This run uses the IHP SG13G2 PDK with a modified .lib file. The gates' delay, capacitance and power values were changed, so the results differ from those of the original IHP SG13G2. The other PDK files (.lef, .gds, wire RC) are unchanged.

===== src/rtl/i2s_audio_tx.sv =====
// i2s_audio_tx: I2S transmitter with fractional-accumulator MCLK and a stereo sample FIFO
module i2s_audio_tx #(
  parameter int ACC_INC             = 245760,
  parameter int ACC_MOD             = 742500,
  parameter int SAMPLE_WIDTH        = 16,
  parameter int FIFO_DEPTH          = 4,
  parameter int REPEAT_ON_UNDERFLOW = 0
) (
  input  logic                          clk,
  input  logic                          reset_n,
  input  logic [SAMPLE_WIDTH-1:0]       sample_l,
  input  logic [SAMPLE_WIDTH-1:0]       sample_r,
  input  logic                          sample_valid,
  output logic                          sample_ready,
  input  logic                          mono,
  input  logic                          mute,
  input  logic                          underflow_clr,
  output logic                          underflow,
  output logic [$clog2(FIFO_DEPTH):0]   fifo_level,
  output logic                          audio_mclk,
  output logic                          audio_lrck,
  output logic                          audio_dac
);
  localparam int AW = $clog2(ACC_MOD + ACC_INC);
  localparam int PW = $clog2(FIFO_DEPTH);
  localparam int LW = PW + 1;
  localparam int SW = SAMPLE_WIDTH;
  localparam logic [AW-1:0] INC = AW'(ACC_INC);
  localparam logic [AW-1:0] MOD = AW'(ACC_MOD);
  logic [AW-1:0] acc_q, acc_d;
  logic mclk_q, mclk_d, lrck_q, lrck_d, dac_q, dac_d, uf_q, uf_d, rdy_q, rdy_d;
  logic [1:0] div_q, div_d;
  logic [4:0] slot_q, slot_d;
  logic [31:0] shreg_q, shreg_d, hold_q, hold_d, word_l, word_r;
  logic [SW-1:0] last_l_q, last_l_d, last_r_q, last_r_d, src_l, src_r;
  logic [LW-1:0] lvl_q, lvl_d;
  logic [PW-1:0] wp_q, wp_d, rp_q, rp_d;
  logic [SW-1:0] mem_l [FIFO_DEPTH];
  logic [SW-1:0] mem_r [FIFO_DEPTH];
  logic wrap, mclk_rise, sclk_fall, slot_end, left_load, empty, pop, push;
  assign wrap      = acc_q >= MOD;
  assign mclk_rise = wrap && !mclk_q;
  assign sclk_fall = mclk_rise && div_q == 2'd3;
  assign slot_end  = sclk_fall && slot_q == 5'd31;
  assign left_load = slot_end && lrck_q;
  assign empty     = lvl_q == '0;
  assign pop       = left_load && !empty;
  assign push      = sample_valid && rdy_q;
  // on underflow the pair comes from zeros or the last popped pair; mono/mute apply either way
  assign src_l  = pop ? mem_l[rp_q] : (REPEAT_ON_UNDERFLOW != 0 ? last_l_q : '0);
  assign src_r  = pop ? mem_r[rp_q] : (REPEAT_ON_UNDERFLOW != 0 ? last_r_q : '0);
  assign word_l = mute ? '0 : {src_l, {(32-SW){1'b0}}};
  assign word_r = mute ? '0 : {mono ? src_l : src_r, {(32-SW){1'b0}}};
  always_comb begin
    acc_d    = wrap ? acc_q - MOD + INC : acc_q + INC;
    mclk_d   = mclk_q ^ wrap;
    div_d    = div_q + 2'(mclk_rise);
    slot_d   = slot_q + 5'(sclk_fall);
    lrck_d   = lrck_q ^ slot_end;
    dac_d    = sclk_fall ? shreg_q[31] : dac_q;
    shreg_d  = slot_end ? (lrck_q ? word_l : hold_q)
             : (sclk_fall && int'(slot_q) < SW) ? {shreg_q[30:0], 1'b0} : shreg_q;
    hold_d   = left_load ? word_r : hold_q;
    last_l_d = pop ? mem_l[rp_q] : last_l_q;
    last_r_d = pop ? mem_r[rp_q] : last_r_q;
    uf_d     = (left_load && empty) || (uf_q && !underflow_clr);
    lvl_d    = lvl_q + LW'(push) - LW'(pop);
    rdy_d    = lvl_d < LW'(FIFO_DEPTH);
    wp_d     = wp_q + PW'(push);
    rp_d     = rp_q + PW'(pop);
  end
  always_ff @(posedge clk or negedge reset_n) begin
    if (!reset_n) begin
      acc_q    <= '0;
      mclk_q   <= 1'b0;
      div_q    <= '0;
      slot_q   <= '0;
      lrck_q   <= 1'b0;
      dac_q    <= 1'b0;
      shreg_q  <= '0;
      hold_q   <= '0;
      last_l_q <= '0;
      last_r_q <= '0;
      uf_q     <= 1'b0;
      rdy_q    <= 1'b0;
      lvl_q    <= '0;
      wp_q     <= '0;
      rp_q     <= '0;
    end else begin
      acc_q    <= acc_d;
      mclk_q   <= mclk_d;
      div_q    <= div_d;
      slot_q   <= slot_d;
      lrck_q   <= lrck_d;
      dac_q    <= dac_d;
      shreg_q  <= shreg_d;
      hold_q   <= hold_d;
      last_l_q <= last_l_d;
      last_r_q <= last_r_d;
      uf_q     <= uf_d;
      rdy_q    <= rdy_d;
      lvl_q    <= lvl_d;
      wp_q     <= wp_d;
      rp_q     <= rp_d;
    end
  end
  always_ff @(posedge clk) begin
    if (push) begin
      mem_l[wp_q] <= sample_l;
      mem_r[wp_q] <= sample_r;
    end
  end
  assign sample_ready = rdy_q;
  assign underflow    = uf_q;
  assign fifo_level   = lvl_q;
  assign audio_mclk   = mclk_q;
  assign audio_lrck   = lrck_q;
  assign audio_dac    = dac_q;
endmodule


===== config.mk =====
export PLATFORM = ihp-sg13g2
export DESIGN_NAME = i2s_audio_tx
export DESIGN_NICKNAME = d
export VERILOG_FILES = /design/src/rtl/i2s_audio_tx.sv
export SDC_FILE = /design/constraint.sdc
export NUM_CORES = 1
export LEC_CHECK = 0
export BUFFER_PORTS_ARGS = -buffer_cell sg13g2_buf_4
export CORE_AREA = 20 20 214 217
export CTS_CLUSTER_SIZE = 5
export DETAILED_ROUTE_END_ITERATION = 12
export DIE_AREA = 0 0 234 237
export LIB_FILES = /design/modified/sg13g2_stdcell_typ_1p20V_25C.lib
export MAX_ROUTING_LAYER = Metal4
export SLEW_MARGIN = 20
export SYNTH_ARGS = -nofsm -noshare
export SYNTH_HDL_FRONTEND = slang
export SYNTH_SLANG_ARGS = --single-unit

===== constraint.sdc =====
create_clock -name clk -period 2.51 [get_ports clk]
set_clock_uncertainty 0.15 [all_clocks]
set_input_delay 0.1255 -clock clk [delete_from_list [all_inputs] [get_ports clk]]
set_output_delay 0.1255 -clock clk [all_outputs]
set_load 0.02 [all_outputs]

===== ihp-sg13g2_excerpts/config.mk =====
# Excerpt of ihp-sg13g2/config.mk
# A value set with ?= is a default, which the design's own settings replace.
export DONT_USE_CELLS += \
sg13g2_lgcp_1 \
sg13g2_sighold \
sg13g2_slgcp_1 \
sg13g2_dfrbp_2
export MIN_ROUTING_LAYER    ?= Metal2
export MAX_ROUTING_LAYER    ?= Metal5

===== ihp-sg13g2_excerpts/tech.lef =====
# Excerpt of ihp-sg13g2/lef/sg13g2_tech.lef
LAYER Metal1
  TYPE ROUTING ;
  DIRECTION HORIZONTAL ;
  PITCH 0.42 ;
  WIDTH 0.16 ;
END Metal1
LAYER Metal2
  TYPE ROUTING ;
  DIRECTION VERTICAL ;
  PITCH 0.48 ;
  WIDTH 0.20 ;
END Metal2
LAYER Metal3
  TYPE ROUTING ;
  DIRECTION HORIZONTAL ;
  PITCH 0.42 ;
  WIDTH 0.20 ;
END Metal3
LAYER Metal4
  TYPE ROUTING ;
  DIRECTION VERTICAL ;
  PITCH 0.48 ;
  WIDTH 0.20 ;
END Metal4
LAYER Metal5
  TYPE ROUTING ;
  DIRECTION HORIZONTAL ;
  PITCH 0.42 ;
  WIDTH 0.20 ;
END Metal5
# Excerpt of ihp-sg13g2/lef/sg13g2_stdcell.lef
SITE CoreSite
  CLASS CORE ;
  SIZE 0.48 BY 3.78 ;
END CoreSite

===== ihp-sg13g2_excerpts/setRC.tcl =====
# Excerpt of ihp-sg13g2/setRC.tcl
# Resistance in kohm and capacitance in pF, per um of wire. Final timing uses extracted values instead.
set_layer_rc -layer Metal2 -resistance 2.53519E-03 -capacitance 1.69121E-04
set_layer_rc -layer Metal3 -resistance 1.54329E-03 -capacitance 1.82832E-04
set_layer_rc -layer Metal4 -resistance 6.31424E-04 -capacitance 1.66454E-04
set_layer_rc -layer Metal5 -resistance 6.84051E-04 -capacitance 8.57431E-05
set_wire_rc -signal -resistance 2.07259E-03 -capacitance 1.73072E-04
set_wire_rc -clock -resistance 2.48603E-03 -capacitance 1.44812E-04

===== ihp-sg13g2_excerpts/modified/cells.lib =====
/* modified .lib: these are not the original PDK's values */
/* An excerpt, not the whole library; the values are the modified ones that the flow read. Cells:
   for some kinds of gate, the type with the most total area after synthesis (run 1). Some cells of
   the worst setup path after layout (run 1) are included. Delay tables are given for some arcs of
   that path, cut to the rows and columns near its slews and loads. Of an arc's conditions, only
   those that set its delay on the path are kept. The other tables are samples, cut to their first
   index points. Everything else is left out. */
/* /design/modified/sg13g2_stdcell_typ_1p20V_25C.lib (modified) */
library (sg13g2_stdcell_typ_1p20V_25C) {
  delay_model : table_lookup;
  capacitive_load_unit (1,pf);
  leakage_power_unit : "1pW";
  time_unit : "1ns";
  voltage_unit : "1V";
  nom_voltage : 1.2;
  power_lut_template (POWER_7x7ds1) {
    variable_1 : input_transition_time;
    variable_2 : total_output_net_capacitance;
  }
  lu_table_template (TIMING_DELAY_7x7ds1) {
    variable_1 : input_net_transition;
    variable_2 : total_output_net_capacitance;
  }
  power_lut_template (passive_POWER_7x1ds1) {
    variable_1 : input_transition_time;
  }
  cell (sg13g2_a21oi_1) {
    area : 9.072;
    cell_leakage_power : 165.992;
    pin (Y) {
      direction : "output";
      function : "!((A1*A2)+B1)";
      max_capacitance : 0.3;
    }
    pin (A1) {
      direction : "input";
      capacitance : 0.00280295;
      rise_capacitance : 0.00277691;
      fall_capacitance : 0.00282899;
    }
    pin (A2) {
      direction : "input";
      capacitance : 0.00283603;
      rise_capacitance : 0.00287911;
      fall_capacitance : 0.00279294;
    }
    pin (B1) {
      direction : "input";
      capacitance : 0.00267681;
      rise_capacitance : 0.00274238;
      fall_capacitance : 0.00261124;
    }
  }
  cell (sg13g2_a221oi_1) {
    area : 14.5152;
    pin (Y) {
      direction : "output";
      function : "!((A1*A2)+(B1*B2)+C1)";
      max_capacitance : 0.3;
      timing () {
        related_pin : "A1";
        timing_sense : negative_unate;
        timing_type : combinational;
        when : "(A2 * B1 * !B2 * !C1)";
        cell_rise (TIMING_DELAY_7x7ds1) {
          index_1 ("0.0186, 0.0966, 0.174");
          index_2 ("0.001, 0.0234, 0.039");
          values ( \
            "0.0758209, 0.218219, 0.315894", \
            "0.0959473, 0.239838, 0.337756", \
            "0.109916, 0.256135, 0.354261" \
          );
        }
      }
    }
    pin (A1) {
      direction : "input";
      capacitance : 0.00275889;
      rise_capacitance : 0.00273536;
      fall_capacitance : 0.00278242;
    }
    pin (A2) {
      direction : "input";
      capacitance : 0.0027923;
      rise_capacitance : 0.00283721;
      fall_capacitance : 0.0027474;
    }
    pin (B1) {
      direction : "input";
      capacitance : 0.00271981;
      rise_capacitance : 0.00271208;
      fall_capacitance : 0.00272755;
    }
    pin (B2) {
      direction : "input";
      capacitance : 0.00280915;
      rise_capacitance : 0.00286928;
      fall_capacitance : 0.00274902;
    }
    pin (C1) {
      direction : "input";
      capacitance : 0.00265599;
      rise_capacitance : 0.00272803;
      fall_capacitance : 0.00258394;
    }
  }
  cell (sg13g2_and3_1) {
    area : 12.7008;
    cell_leakage_power : 234.659;
    pin (X) {
      direction : "output";
      function : "(A*B*C)";
      max_capacitance : 0.3;
      timing () {
        related_pin : "A";
        timing_sense : positive_unate;
        timing_type : combinational;
        cell_rise (TIMING_DELAY_7x7ds1) {
          index_1 ("0.0186, 0.0966");
          index_2 ("0.001, 0.0234");
          values ( \
            "0.0872034, 0.160543", \
            "0.118049, 0.191883" \
          );
        }
      }
    }
    pin (A) {
      direction : "input";
      capacitance : 0.00228215;
      rise_capacitance : 0.00227574;
      fall_capacitance : 0.00228855;
    }
    pin (B) {
      direction : "input";
      capacitance : 0.00226297;
      rise_capacitance : 0.00230088;
      fall_capacitance : 0.00222506;
    }
    pin (C) {
      direction : "input";
      capacitance : 0.00227023;
      rise_capacitance : 0.00231895;
      fall_capacitance : 0.00222151;
    }
  }
  cell (sg13g2_buf_1) {
    area : 7.2576;
    cell_leakage_power : 109.214;
    pin (X) {
      direction : "output";
      function : "A";
      max_capacitance : 0.3;
      timing () {
        related_pin : "A";
        timing_sense : positive_unate;
        timing_type : combinational;
        cell_fall (TIMING_DELAY_7x7ds1) {
          index_1 ("0.0186, 0.0966");
          index_2 ("0.0234, 0.039");
          values ( \
            "0.0755237, 0.0999418", \
            "0.0994952, 0.123959" \
          );
        }
      }
    }
    pin (A) {
      direction : "input";
      capacitance : 0.00183335;
      rise_capacitance : 0.00185711;
      fall_capacitance : 0.00180958;
    }
  }
  cell (sg13g2_dfrbpq_1) {
    area : 48.9888;
    cell_leakage_power : 770.879;
    pin (Q) {
      direction : "output";
      function : "IQ";
      max_capacitance : 0.3;
      timing () {
        related_pin : "CLK";
        timing_sense : non_unate;
        timing_type : rising_edge;
        cell_rise (TIMING_DELAY_7x7ds1) {
          index_1 ("0.0186, 0.0966");
          index_2 ("0.001, 0.0234, 0.039");
          values ( \
            "0.168817, 0.23928, 0.286062", \
            "0.209394, 0.280478, 0.327385" \
          );
        }
      }
    }
    pin (CLK) {
      direction : "input";
      capacitance : 0.00274198;
      rise_capacitance : 0.00293966;
      fall_capacitance : 0.00251136;
      internal_power () {
        rise_power (passive_POWER_7x1ds1) {
          index_1 ("0.0186, 0.0966");
          values ( \
            "0.0114887, 0.0110869" \
          );
        }
      }
    }
    pin (D) {
      direction : "input";
      capacitance : 0.00140542;
      rise_capacitance : 0.00139543;
      fall_capacitance : 0.00141542;
    }
    pin (RESET_B) {
      direction : "input";
      capacitance : 0.00503579;
      rise_capacitance : 0.00504562;
      fall_capacitance : 0.0050276;
    }
    ff (IQ,IQN) {
      clear : "RESET_B'";
      clocked_on : "CLK";
      next_state : "D";
    }
  }
  cell (sg13g2_inv_1) {
    area : 5.4432;
    cell_leakage_power : 50.4026;
    pin (Y) {
      direction : "output";
      function : "!(A)";
      max_capacitance : 0.3;
      timing () {
        related_pin : "A";
        timing_sense : negative_unate;
        timing_type : combinational;
        cell_rise (TIMING_DELAY_7x7ds1) {
          index_1 ("0.0186, 0.0966, 0.174");
          index_2 ("0.001, 0.0234, 0.039");
          values ( \
            "0.0207703, 0.0857459, 0.129418", \
            "0.0402317, 0.128653, 0.174065", \
            "0.0499539, 0.16264, 0.213349" \
          );
        }
      }
    }
    pin (A) {
      direction : "input";
      capacitance : 0.00278143;
      rise_capacitance : 0.00283162;
      fall_capacitance : 0.00273124;
    }
  }
  cell (sg13g2_mux2_1) {
    area : 18.144;
    cell_leakage_power : 241.412;
    pin (X) {
      direction : "output";
      function : "(!S*A0)+(S*A1)";
      max_capacitance : 0.3;
      timing () {
        related_pin : "A0";
        timing_sense : positive_unate;
        timing_type : combinational;
        cell_rise (TIMING_DELAY_7x7ds1) {
          index_1 ("0.0186, 0.0966");
          index_2 ("0.001, 0.0234");
          values ( \
            "0.0925374, 0.175255", \
            "0.134134, 0.217242" \
          );
        }
      }
      internal_power () {
        related_pin : "S";
        rise_power (POWER_7x7ds1) {
          index_1 ("0.0186, 0.0966");
          index_2 ("0.001, 0.0234");
          values ( \
            "0.00816909, 0.00851163", \
            "0.00808689, 0.00841206" \
          );
        }
      }
    }
    pin (A0) {
      direction : "input";
      capacitance : 0.00247469;
      rise_capacitance : 0.00251248;
      fall_capacitance : 0.00243689;
    }
    pin (A1) {
      direction : "input";
      capacitance : 0.0025673;
      rise_capacitance : 0.00260494;
      fall_capacitance : 0.00252966;
    }
    pin (S) {
      direction : "input";
      capacitance : 0.00449478;
      rise_capacitance : 0.00453597;
      fall_capacitance : 0.00445359;
    }
  }
  cell (sg13g2_nand3_1) {
    area : 9.072;
    pin (Y) {
      direction : "output";
      function : "!(A*B*C)";
      max_capacitance : 0.3;
      timing () {
        related_pin : "C";
        timing_sense : negative_unate;
        timing_type : combinational;
        cell_fall (TIMING_DELAY_7x7ds1) {
          index_1 ("0.0186, 0.0966");
          index_2 ("0.001, 0.0234, 0.039");
          values ( \
            "0.0622947, 0.209839, 0.311133", \
            "0.0903533, 0.243902, 0.345738" \
          );
        }
      }
    }
    pin (A) {
      direction : "input";
      capacitance : 0.00241901;
      rise_capacitance : 0.00244922;
      fall_capacitance : 0.00238879;
    }
    pin (B) {
      direction : "input";
      capacitance : 0.00252797;
      rise_capacitance : 0.00261652;
      fall_capacitance : 0.00243942;
    }
    pin (C) {
      direction : "input";
      capacitance : 0.0025025;
      rise_capacitance : 0.00260421;
      fall_capacitance : 0.0024008;
    }
  }
  cell (sg13g2_nand3b_1) {
    area : 12.7008;
    cell_leakage_power : 168.155;
    pin (Y) {
      direction : "output";
      function : "!(!A_N*B*C)";
      max_capacitance : 0.3;
      internal_power () {
        related_pin : "C";
        rise_power (POWER_7x7ds1) {
          index_1 ("0.0186, 0.0966");
          index_2 ("0.001, 0.0234");
          values ( \
            "0.00234641, 0.00236274", \
            "0.00215026, 0.0022631" \
          );
        }
      }
    }
    pin (A_N) {
      direction : "input";
      capacitance : 0.00186695;
      rise_capacitance : 0.00189212;
      fall_capacitance : 0.00184178;
    }
    pin (B) {
      direction : "input";
      capacitance : 0.0024974;
      rise_capacitance : 0.00258618;
      fall_capacitance : 0.0024086;
    }
    pin (C) {
      direction : "input";
      capacitance : 0.00251147;
      rise_capacitance : 0.00261337;
      fall_capacitance : 0.00240957;
    }
  }
  cell (sg13g2_nor2b_1) {
    area : 9.072;
    cell_leakage_power : 166.73;
    pin (Y) {
      direction : "output";
      function : "!(A+!B_N)";
      max_capacitance : 0.3;
      timing () {
        related_pin : "A";
        timing_sense : negative_unate;
        timing_type : combinational;
        cell_rise (TIMING_DELAY_7x7ds1) {
          index_1 ("0.0186, 0.0966, 0.174");
          index_2 ("0.001, 0.0234");
          values ( \
            "0.0339091, 0.161364", \
            "0.0559239, 0.195226", \
            "0.0677916, 0.22733" \
          );
        }
      }
    }
    pin (A) {
      direction : "input";
      capacitance : 0.00280654;
      rise_capacitance : 0.00287748;
      fall_capacitance : 0.0027356;
    }
    pin (B_N) {
      direction : "input";
      capacitance : 0.00217529;
      rise_capacitance : 0.00220428;
      fall_capacitance : 0.00214631;
    }
  }
  cell (sg13g2_o21ai_1) {
    area : 9.072;
    cell_leakage_power : 107.644;
    pin (Y) {
      direction : "output";
      function : "!((A1+A2)*B1)";
      max_capacitance : 0.3;
      timing () {
        related_pin : "A1";
        timing_sense : negative_unate;
        timing_type : combinational;
        cell_fall (TIMING_DELAY_7x7ds1) {
          index_1 ("0.3294, 0.6408");
          index_2 ("0.0234, 0.039");
          values ( \
            "0.234185, 0.303555", \
            "0.302181, 0.386279" \
          );
        }
      }
    }
    pin (A1) {
      direction : "input";
      capacitance : 0.00232637;
      rise_capacitance : 0.00239028;
      fall_capacitance : 0.00226245;
    }
    pin (A2) {
      direction : "input";
      capacitance : 0.00230501;
      rise_capacitance : 0.002434;
      fall_capacitance : 0.00217603;
    }
    pin (B1) {
      direction : "input";
      capacitance : 0.00221464;
      rise_capacitance : 0.00227674;
      fall_capacitance : 0.00215255;
    }
  }
  cell (sg13g2_or3_1) {
    area : 12.7008;
    cell_leakage_power : 156.061;
    pin (X) {
      direction : "output";
      function : "(A+B+C)";
      max_capacitance : 0.3;
      timing () {
        related_pin : "B";
        timing_sense : positive_unate;
        timing_type : combinational;
        cell_fall (TIMING_DELAY_7x7ds1) {
          index_1 ("0.174, 0.3294");
          index_2 ("0.001, 0.0234");
          values ( \
            "0.203744, 0.292107", \
            "0.240518, 0.332706" \
          );
        }
      }
    }
    pin (A) {
      direction : "input";
      capacitance : 0.00168625;
      rise_capacitance : 0.00169313;
      fall_capacitance : 0.00167938;
    }
    pin (B) {
      direction : "input";
      capacitance : 0.00164296;
      rise_capacitance : 0.00166685;
      fall_capacitance : 0.00161907;
    }
    pin (C) {
      direction : "input";
      capacitance : 0.001562;
      rise_capacitance : 0.0016246;
      fall_capacitance : 0.00149941;
    }
  }
  cell (sg13g2_tiehi) {
    area : 7.2576;
    cell_leakage_power : 55.7435;
    pin (L_HI) {
      direction : "output";
      function : "1";
    }
  }
  cell (sg13g2_xnor2_1) {
    area : 14.5152;
    cell_leakage_power : 294.098;
    pin (Y) {
      direction : "output";
      function : "!(A^B)";
      max_capacitance : 0.3;
      timing () {
        related_pin : "A";
        timing_sense : non_unate;
        timing_type : combinational;
        cell_rise (TIMING_DELAY_7x7ds1) {
          index_1 ("0.0186, 0.0966");
          index_2 ("0.001, 0.0234");
          values ( \
            "0.0402531, 0.137947", \
            "0.060634, 0.161751" \
          );
        }
      }
    }
    pin (A) {
      direction : "input";
      capacitance : 0.00528448;
      rise_capacitance : 0.00531568;
      fall_capacitance : 0.00525328;
    }
    pin (B) {
      direction : "input";
      capacitance : 0.00478301;
      rise_capacitance : 0.00480303;
      fall_capacitance : 0.00476299;
    }
  }
}

(results with the modified .lib)
Use of the excerpt's cells after synthesis (run 1)
- instances and area (cell ; count ; total area (sq um)):
    dfrbpq_1 ; 197 ; 9650.8
    mux2_1 ; 130 ; 2358.7
    nand3b_1 ; 32 ; 406.4
    o21ai_1 ; 38 ; 344.7
    buf_1 ; 45 ; 326.6
    a21oi_1 ; 24 ; 217.7
    xnor2_1 ; 15 ; 217.7
    nor2b_1 ; 19 ; 172.4
    inv_1 ; 16 ; 87.1
    and3_1 ; 5 ; 63.5
    nand3_1 ; 5 ; 45.4
    or3_1 ; 3 ; 38.1
    a221oi_1 ; 2 ; 29.0
    tiehi ; 1 ; 7.3
    other types (19) ; 189 ; 2765.1
    total ; 721 ; 16730.5

Slew, load and delay along the final worst setup path (run 1)
Extracted parasitics: loads include the wires, and delays are computed at the effective capacitance, not at the whole load.
- path kind: register to register
- clock arrival at the launching flip-flop: 0.2340 ns
- arc by arc (cell ; arc ; edges ; wire delay to the input (ns) ; slew at the input (ns) ; load (pF) ; arc delay (ns)):
    dfrbpq_1 ; CLK to Q ; rise to rise ; 0.0000 ; 0.0197 ; 0.0191 ; 0.2264
    or3_1 ; A to X ; rise to rise ; 0.0001 ; 0.0920 ; 0.0110 ; 0.1534
    nand3_1 ; C to Y ; rise to fall ; 0.0001 ; 0.0639 ; 0.0138 ; 0.1648
    a221oi_1 ; A1 to Y ; fall to rise ; 0.0001 ; 0.1520 ; 0.0352 ; 0.3250
    o21ai_1 ; A1 to Y ; rise to fall ; 0.0009 ; 0.3460 ; 0.0261 ; 0.2497
    or3_1 ; B to X ; fall to fall ; 0.0003 ; 0.1845 ; 0.0110 ; 0.2459
    buf_1 ; A to X ; fall to fall ; 0.0002 ; 0.0685 ; 0.0320 ; 0.1040
    o21ai_1 ; A1 to Y ; fall to rise ; 0.0006 ; 0.0734 ; 0.0038 ; 0.0983
- arrival: 1.8038 ns
- required time: 2.4452 ns
- slack: 0.6414 ns

(results with the modified .lib)
==> qor.csv, run 1 <==
metric,value,unit
outcome,"complete, but fails checks",
failed_checks,fanout limit,
vias,5837,
drive_gt1_share,9.88,%
drt-total-wl,26.9,mm
layout_common_cells,"dfrbpq_1 (197), mux2_1 (130), tiehi (128)",
clk_pin_slew,0.02,ns
layout.cells.most_common,dfrbpq_1,
path_cells,or3_1 -> nand3_1 -> a221oi_1 -> o21ai_1 -> or3_1 -> buf_1 -> o21ai_1,
total_count_of_hold_check_failures_in_the_final_report,0,
critical_path_at,1.80,ns
routed_via_count_divided_by_cell_count,5.88,
post_synth_inst_count,721,
worst-slew-pin-transition,0.670,ns
ir_drop_worst_case_vdd,5.67,mV
power_density,538,nW/um^2
cp_top_family,compound AO/OA/AOI/OAI gates,
worstHoldPathType,in -> reg,
insertion_delay,0.23,ns
cts_tree,done,
yosysSeqAreaShare,57.7,%
first_global_vias,6570,
diodes,0,
pin_count,46,
drt-wirelength-per-cell,27.1,um
drc_errors,0,
p_leak,1230,nW
reg2reg_from,acc_q[2],
hold_path.startpoint,mute,
cp-end-kind,flip-flop,
taps,0,
number_of_cts_inserted_buffers,49,
dpl_hpwl,20.0,mm
die_w,234,um
timing.critical_path.buf_inv,1,
grt_first_pass_wirelength,42.9,mm
cp_max_fo,8,
route.antenna.remaining_nets,0,
synth.top_cells.by_area,"dfrbpq_1 (58%), mux2_1 (14%), mux4_1 (7.3%)",
cts.htree.levels,5,
synthesized_area_per_cell,23.2,um^2
maxCapViolCount,0,
critical_path.slowest_cell,a221oi_1,
floorplan.core_area,37300,um^2
grt_antenna_before_repair,0,
grt_overflow,0,
globalplace.congestion,0.601,
setup_viol,0,
tritoncts_num_sinks,197,
cp_startpoint,acc_q[2],
final.min_clock_period,1.87,ns
metal3_length,12.5,mm
crit_path_start_kind,flip-flop,
layout.nets,1027,
dr.first_iter.drc_count,208,
synth_top_flop_cell,dfrbpq_1,
global_route.usage.total,9.26,%
post-synth-top-area-fraction,57.7,%
metal2_length,14.1,mm
relSlewSlack,73.3,%
area_growth_synth_to_finish,21.9,%
grt_setup_unrepaired,false,
cts.path.max_buffers,3,
crit_type,reg -> reg,
grt_max_degree,17,
unique_masters_post_synth,33,
routed-wl-metal4,269,um
whs,0.00833,ns
slowest_delay,0.33,ns
io_buffers,45,
drt_first_pass_iters,4,
root_buffer,buf_8,
initial_util,44.9,%
fmax,535,MHz
synth-warning-count,1,
post_synth_instance_area,16700,um^2
floorplan.die.height,237,um
final_max_slew_viol_count,0,
required,2.45,ns
synthDominantAreaCellType,dfrbpq_1,
fin_setup_tns,0,ns
die_area,55500,um^2
portion_of_the_clock_cycle_consumed_by_the_worst_path_in_the_final_layout,74.4,%
synth-seq-cells,197,
drv_fanout,1,
cts_setup_buffers,0,
num_rows,51,
==> cell families after synthesis <==
logic type,share of synthesized area [%]
flip-flops,57.7
other,0.0434
buffers and inverters,3.83
AO/OA/AOI/OAI,4.07
multiplexers,21.4
AND/OR/NAND/NOR,10.6
XOR/XNOR,2.43
==> synth_stat cells (16+ instances only) <==
| cell | instances |
|---|---|
| a21oi_1 | 24 |
| buf_1 | 45 |
| dfrbpq_1 | 197 |
| inv_1 | 16 |
| mux2_1 | 130 |
| mux4_1 | 32 |
| nand2_1 | 39 |
| nand2b_1 | 22 |
| nand3b_1 | 32 |
| nand4_1 | 16 |
| nor2b_1 | 19 |
| o21ai_1 | 38 |
==> worst min-delay path, delay by kind of cell <==
kind	cells	cell delay, ns
AOI/OAI and AO/OA	1	0.06
and+or+nand+nor	1	0.11
buffers and inverters	1	0.05
==> final timing paths <==
check / endpoint / slack, ns / cells past startpoint
worst max-delay path: hold_q[23] / 0.64 / 7
worst min-delay path: hold_q[25] / 0.008 / 3
worst max register to register: hold_q[23] / 0.64 / 7
worst min register to register: slot_q[3] / 0.12 / 1
max in group asynchronous: hold_q[20] / 1.37 / 7
min in group asynchronous: acc_q[14] / 0.18 / 2
==> what timing repair did <==
item,in CTS,in global routing
hold buffers,36,0
endpoints found under the hold margin,136,0
gates resized for setup,0,0
==> power breakdown <==
| part | total [W] | internal (W) | switching, W |
|---|---|---|---|
| clock network | 0.00317 | 0.00228 | 0.000882 |
| registers | 0.00622 | 0.00588 | 0.000347 |
| logic | 0.00157 | 0.00103 | 0.000544 |
| total | 0.0110 | 0.00919 | 0.00177 |
==> metrics by stage <==
stage	util (%)	instances	total power [W]	worst slack [ns]	cell area, um^2
detailed placement	49.0	902	0.00780	0.630	18300
CTS	54.7	992	0.0110	0.609	20400
global placement	49.0	902	0.00777	0.698	18300
global route	54.7	992	0.0114	0.419	20400
floorplan	-	848	0.00728	1.14	17700
finish	54.7	992	0.0110	0.641	20400
==> flip-flops by register name, summed over array words and instances (netlist names) <==
signal and cells:
mem_l 64, mem_r 64, acc_q 18, hold_q 16, shreg_q 16, slot_q 5
fifo_level 3, div_q 2, rp_q 2, wp_q 2, audio_dac 1, audio_lrck 1
audio_mclk 1, sample_ready 1, underflow 1
==> layout make-up <==
cell class                 instances  area, um^2
multi-input combinational        445        6430
clock inverter                     5        27.2
clock buffer                      49        1500
inverter                          16        87.1
timing repair buffer             152        1760
sequential                       197        9650
tie                              128         929
fill                            1943       16900
==> metal layers <==
metal   vias to the layer above  part of all wire [%]  GRT usage (%)
Metal5                        -                     0              -
Metal4                        0                   1.0              0
Metal3                       44                    47           11.2
Metal2                     2634                    52           16.0
Metal1                     3159                     -              -
Note: power is estimated with default switching activity, not from simulation.
==> run 2, diff against run 1 <==
==> constraint.sdc (replaced) <==
create_clock -name clk -period 1.82 [get_ports clk]
set_clock_uncertainty 0.15 [all_clocks]
set_input_delay 0.091 -clock clk [delete_from_list [all_inputs] [get_ports clk]]
set_output_delay 0.091 -clock clk [all_outputs]
set_load 0.02 [all_outputs]
(results with the modified .lib)
==> qor.csv, run 2 (same netlist as run 1, synthesis figures left out) <==
metric,value,unit
drt-total-wl,27.0,mm
cp_max_fo,6,
drt_first_pass_iters,4,
cts.htree.levels,5,
cp-end-kind,flip-flop,
cts.path.max_buffers,3,
maxCapViolCount,0,
die_area,55500,um^2
layout.nets,1030,
hold_path.startpoint,mute,
fmax,617,MHz
cp_startpoint,sample_ready,
num_rows,51,
clk_pin_slew,0.02,ns
cp_top_family,simple AND/OR/NAND/NOR gates,
taps,0,
depth_of_the_worst_register_to_register_path,6,
diodes,0,
drive_gt1_share,10.5,%
sw_frac_of_total,16.2,%
dpl_hpwl,20.2,mm
globalplace.congestion,0.603,
outcome,"complete, but fails checks",
first_global_vias,6635,
worstHoldPathType,in -> reg,
floorplan.core_area,37300,um^2
io_buffers,45,
required,1.77,ns
crit_cells,6,
seq_power_share,56.7,%
drv_fanout,1,
routed_via_count_divided_by_cell_count,5.88,
area_used_by_multi_input_combinational_logic,6430,um^2
reg2reg_from,sample_ready,
number_of_cts_inserted_buffers,49,
drt-wirelength-per-cell,27.2,um
relSlewSlack,77.5,%
sequential_cell_area,9650,um^2
total_count_of_hold_check_failures_in_the_final_report,0,
portion_of_the_clock_cycle_consumed_by_the_worst_path_in_the_final_layout,89.1,%
cts_repair_resize_count,0,
timing.critical_path.buf_inv,2,
dr.first_iter.drc_count,241,
setup_viol,0,
vias,5854,
post-route-util,54.8,%
power.switching,0.00246,W
slowest_delay,0.44,ns
layout_top_registers,"mem_l (64), mem_r (64), acc_q (18)",
drc_errors,0,
die_w,234,um
p_leak,1230,nW
grt_max_degree,17,
insertion_delay,0.23,ns
fillCellCount,1937,
worst-slew-pin-transition,0.563,ns
final.min_clock_period,1.62,ns
final_max_slew_viol_count,0,
tritoncts_num_sinks,197,
initial_util,44.9,%
layout_common_cells,"dfrbpq_1 (197), mux2_1 (130), tiehi (128)",
ir_drop_worst_case_vdd,12.5,mV
crit_type,reg -> reg,
area_growth_synth_to_finish,22.0,%
power_density,741,nW/um^2
path_cells,nand2_1 -> inv_1 -> nand2_1 -> nor2_1 -> buf_1 -> mux2_1,
critical_path_at,1.57,ns
route.antenna.remaining_nets,0,
floorplan.die.height,237,um
cts_tree,done,
cpMostUsedCell,nand2_1,
global_route.usage.total,9.33,%
grt_overflow,0,
finalInstanceArea,20400,um^2
min_delay_path_depth,3,
grt_first_pass_wirelength,43.3,mm
fin_setup_tns,0,ns
crit_path_start_kind,flip-flop,
share_comb_of_total_power,14.5,%
pin_count,46,
root_buffer,buf_8,
post_dp_cell_area,18300,um^2
grt_setup_unrepaired,false,
intPower,0.0127,W
failed_checks,fanout limit,
layout.cells.most_common,dfrbpq_1,
clock_share_of_power,28.8,%
grt_antenna_before_repair,0,
critical_path.slowest_cell,nor2_1,
-- run 2: cell count changes in the layout (fill, tap and decap cells not counted) --
cell and change:
buf_1 -3, buf_2 +6
-- run 2: power by group through the flow --
stage / logic [W] / registers (W) / clock network (W)
3_3_place_gp: 0.00212 / 0.00861 / 0
2_1_floorplan: 0.00160 / 0.00844 / 0
4_1_cts: 0.00222 / 0.00860 / 0.00441
6_report: 0.00219 / 0.00858 / 0.00437
3_5_place_dp: 0.00215 / 0.00863 / 0
5_1_grt: 0.00240 / 0.00870 / 0.00458
-- run 2: final cells by class --
type / count / area share [%]
inverter: 16 / 0.427
sequential: 197 / 47.3
clock buffer: 49 / 7.37
tie: 128 / 4.55
clock inverter: 5 / 0.133
multi-input combinational: 445 / 31.5
timing repair buffer: 155 / 8.76
-- run 2: metal layers --
layer | routed length (um) | track usage [%]
Metal2 | 14000 | 15.9
Metal3 | 12800 | 11.4
Metal4 | 218 | 0
Metal5 | 0 | -
-- run 2: worst paths after layout --
check	endpoint	slack, ns
max	mem_r[1][6]	0.20
min	hold_q[30]	0.07
max reg2reg	mem_r[1][6]	0.20
min reg2reg	div_q[0]	0.12
max in group asynchronous	hold_q[20]	0.89
min in group asynchronous	acc_q[16]	0.14
-- run 2: through the flow --
stage | cells | worst slack, ns | hold WS [ns] | total power, W
final | 995 | 0.199 | 0.0684 | 0.0151
after global routing | 995 | 0.0564 | 0.0660 | 0.0157
after CTS | 995 | 0.158 | 0.0398 | 0.0152
after detailed placement | 905 | 0.178 | 0.0670 | 0.0108
after global placement | 905 | 0.247 | 0.0724 | 0.0107
after floorplan | 848 | 0.454 | 0.0144 | 0.0100
-- run 2: tightest hold or removal path: stages --
cell,delay [ns]
buf_4,0.05
or3_1,0.19
o21ai_1,0.08
-- run 2: timing repair --
| item | in CTS | in global routing |
|---|---|---|
| hold buffers | 36 | 0 |
| hold endpoints to repair | 153 | 0 |
| endpoints found under the setup margin | 0 | 0 |
| setup buffers | 0 | 0 |
==> run 3, diff against run 2 <==
--- a/config.mk
+++ b/config.mk
@@ -5,7 +5,8 @@
 export SDC_FILE = /design/constraint.sdc
 export NUM_CORES = 1
 export LEC_CHECK = 0
-export BUFFER_PORTS_ARGS = -buffer_cell sg13g2_buf_4
+export ABC_CLOCK_PERIOD_IN_PS = 1600
+export BUFFER_PORTS_ARGS = -buffer_cell sg13g2_buf_2
 export CORE_AREA = 20 20 214 217
 export CTS_CLUSTER_SIZE = 5
 export DETAILED_ROUTE_END_ITERATION = 12
==> constraint.sdc (replaced) <==
create_clock -name clk -period 1.6 [get_ports clk]
set_clock_uncertainty 0.15 [all_clocks]
set_input_delay 0.08 -clock clk [delete_from_list [all_inputs] [get_ports clk]]
set_output_delay 0.08 -clock clk [all_outputs]
set_load 0.02 [all_outputs]
(results with the modified .lib)
==> qor.csv, run 3 (same netlist as run 1, synthesis figures left out) <==
metric,value,unit
outcome,"complete, but fails checks",
failed_checks,fanout limit,
insertion_delay,0.23,ns
final_max_slew_viol_count,0,
critical_path_at,1.44,ns
crit_path_start_kind,flip-flop,
clk_pin_slew,0.02,ns
finalInstanceArea,20300,um^2
initial_util,44.9,%
drt-total-wl,28.0,mm
reg2reg_slack,0.09,ns
die_w,234,um
total_count_of_hold_check_failures_in_the_final_report,0,
depth_of_the_worst_register_to_register_path,9,
root_buffer,buf_8,
cts_tree,done,
fmax,664,MHz
drive_gt1_share,10.7,%
drv_fanout,1,
dpl_hpwl,20.6,mm
drc_errors,0,
worst-slew-pin-transition,0.255,ns
reg2reg_from,acc_q[7],
grt_overflow,0,
grt_first_pass_wirelength,44.2,mm
timing.hold.worst_endpoint,hold_q[28],
portion_of_the_clock_cycle_consumed_by_the_worst_path_in_the_final_layout,94.1,%
cp_max_fo,7,
fillCellCount,1948,
layout_common_cells,"dfrbpq_1 (197), mux2_1 (130), tiehi (128)",
pin_count,46,
dr.first_iter.drc_count,235,
layout_top_registers,"mem_l (64), mem_r (64), acc_q (18)",
post_dp_cell_area,18100,um^2
cts.path.max_buffers,3,
first_global_vias,6589,
relSlewSlack,89.8,%
crit_type,reg -> reg,
drt-wirelength-per-cell,27.7,um
maxCapViolCount,0,
ir_drop_worst_case_vdd,8.32,mV
crit-reg2reg-capture,shreg_q[21],
cp-end-kind,flip-flop,
cts.htree.levels,5,
power_density,846,nW/um^2
p_leak,1230,nW
die_area,55500,um^2
area_growth_synth_to_finish,21.4,%
number_of_cts_inserted_buffers,49,
fin_setup_tns,0,ns
floorplan.die.height,237,um
diodes,0,
final.min_clock_period,1.51,ns
io_buffers,45,
vias,5974,
globalplace.congestion,0.598,
route.antenna.remaining_nets,0,
num_rows,51,
grt_max_degree,17,
required,1.54,ns
tritoncts_num_sinks,197,
floorplan.core_area,37300,um^2
global_route.usage.total,9.61,%
grt_setup_unrepaired,false,
setup_viol,0,
taps,0,
hold_path.startpoint,mute,
min_delay_path_depth,3,
grt_antenna_before_repair,0,
layout.nets,1047,
drt_first_pass_iters,4,
routed_via_count_divided_by_cell_count,5.90,
worstHoldPathType,in -> reg,
layout.cells.most_common,dfrbpq_1,
[run 3: critical path, stage by stage (launching register included)]
cell and delay (ns):
dfrbpq_1 0.22, nor4_2 0.15, and2_1 0.14, a221oi_1 0.08, o21ai_1 0.11, buf_1 0.09, buf_1 0.11, buf_1 0.10
nand3b_1 0.11, nand4_1 0.10
[run 3: power by group]
group / switching [W] / total (W) / internal, W
Combinational: 0.000886 / 0.00246 / 0.00157
Sequential: 0.000523 / 0.00974 / 0.00922
Clock: 0.00140 / 0.00498 / 0.00358
[run 3: final cells by class]
type / instances / area (um^2) / share of cell area, %
Clock buffer: 49 / 1500 / 7.40
Clock inverter: 5 / 27.2 / 0.134
Inverter: 16 / 87.1 / 0.429
Multi-Input combinational cell: 445 / 6440 / 31.7
Sequential cell: 197 / 9650 / 47.5
Tie cell: 128 / 929 / 4.57
Timing Repair Buffer: 172 / 1670 / 8.24
[run 3: worst max-delay path by stage]
stage             start     endpoint  slack, ns  cells after the start
2_1_floorplan  acc_q[2]   hold_q[21]       0.23                     11
6_report       acc_q[7]  shreg_q[21]       0.09                      9
3_5_place_dp   acc_q[7]  shreg_q[19]       0.06                      8
5_1_grt        acc_q[7]  shreg_q[21]      0.004                      9
3_3_place_gp   acc_q[7]  shreg_q[21]       0.13                      8
4_1_cts        acc_q[7]  shreg_q[21]       0.05                      8
[run 3: stage by stage]
step                power (W)  std cells  hold slack, ns  worst slack, ns  util, %
finish                 0.0172       1012          0.0176           0.0948     54.5
CTS                    0.0173       1006        0.000659           0.0465     54.3
floorplan              0.0114        848         0.00344            0.234        -
detailed placement     0.0122        916          0.0489           0.0562     48.6
global placement       0.0122        916          0.0451            0.129     48.6
global route           0.0178       1012          0.0208          0.00440     54.5
[run 3: metal layers]
metal / global-route usage (%) / wire length [um] / up-vias
Metal5: - / 0 / -
Metal4: 0 / 643 / 0
Metal3: 11.4 / 12900 / 67
Metal1: - / - / 3203
Metal2: 16.8 / 14500 / 2704
[run 3: repair_timing]
item                       4_1_cts  5_1_grt
resized for setup                0        1
setup buffers                    0        6
hold buffers                    36        0
hold endpoints to repair       137        0
setup endpoints to repair        0       32
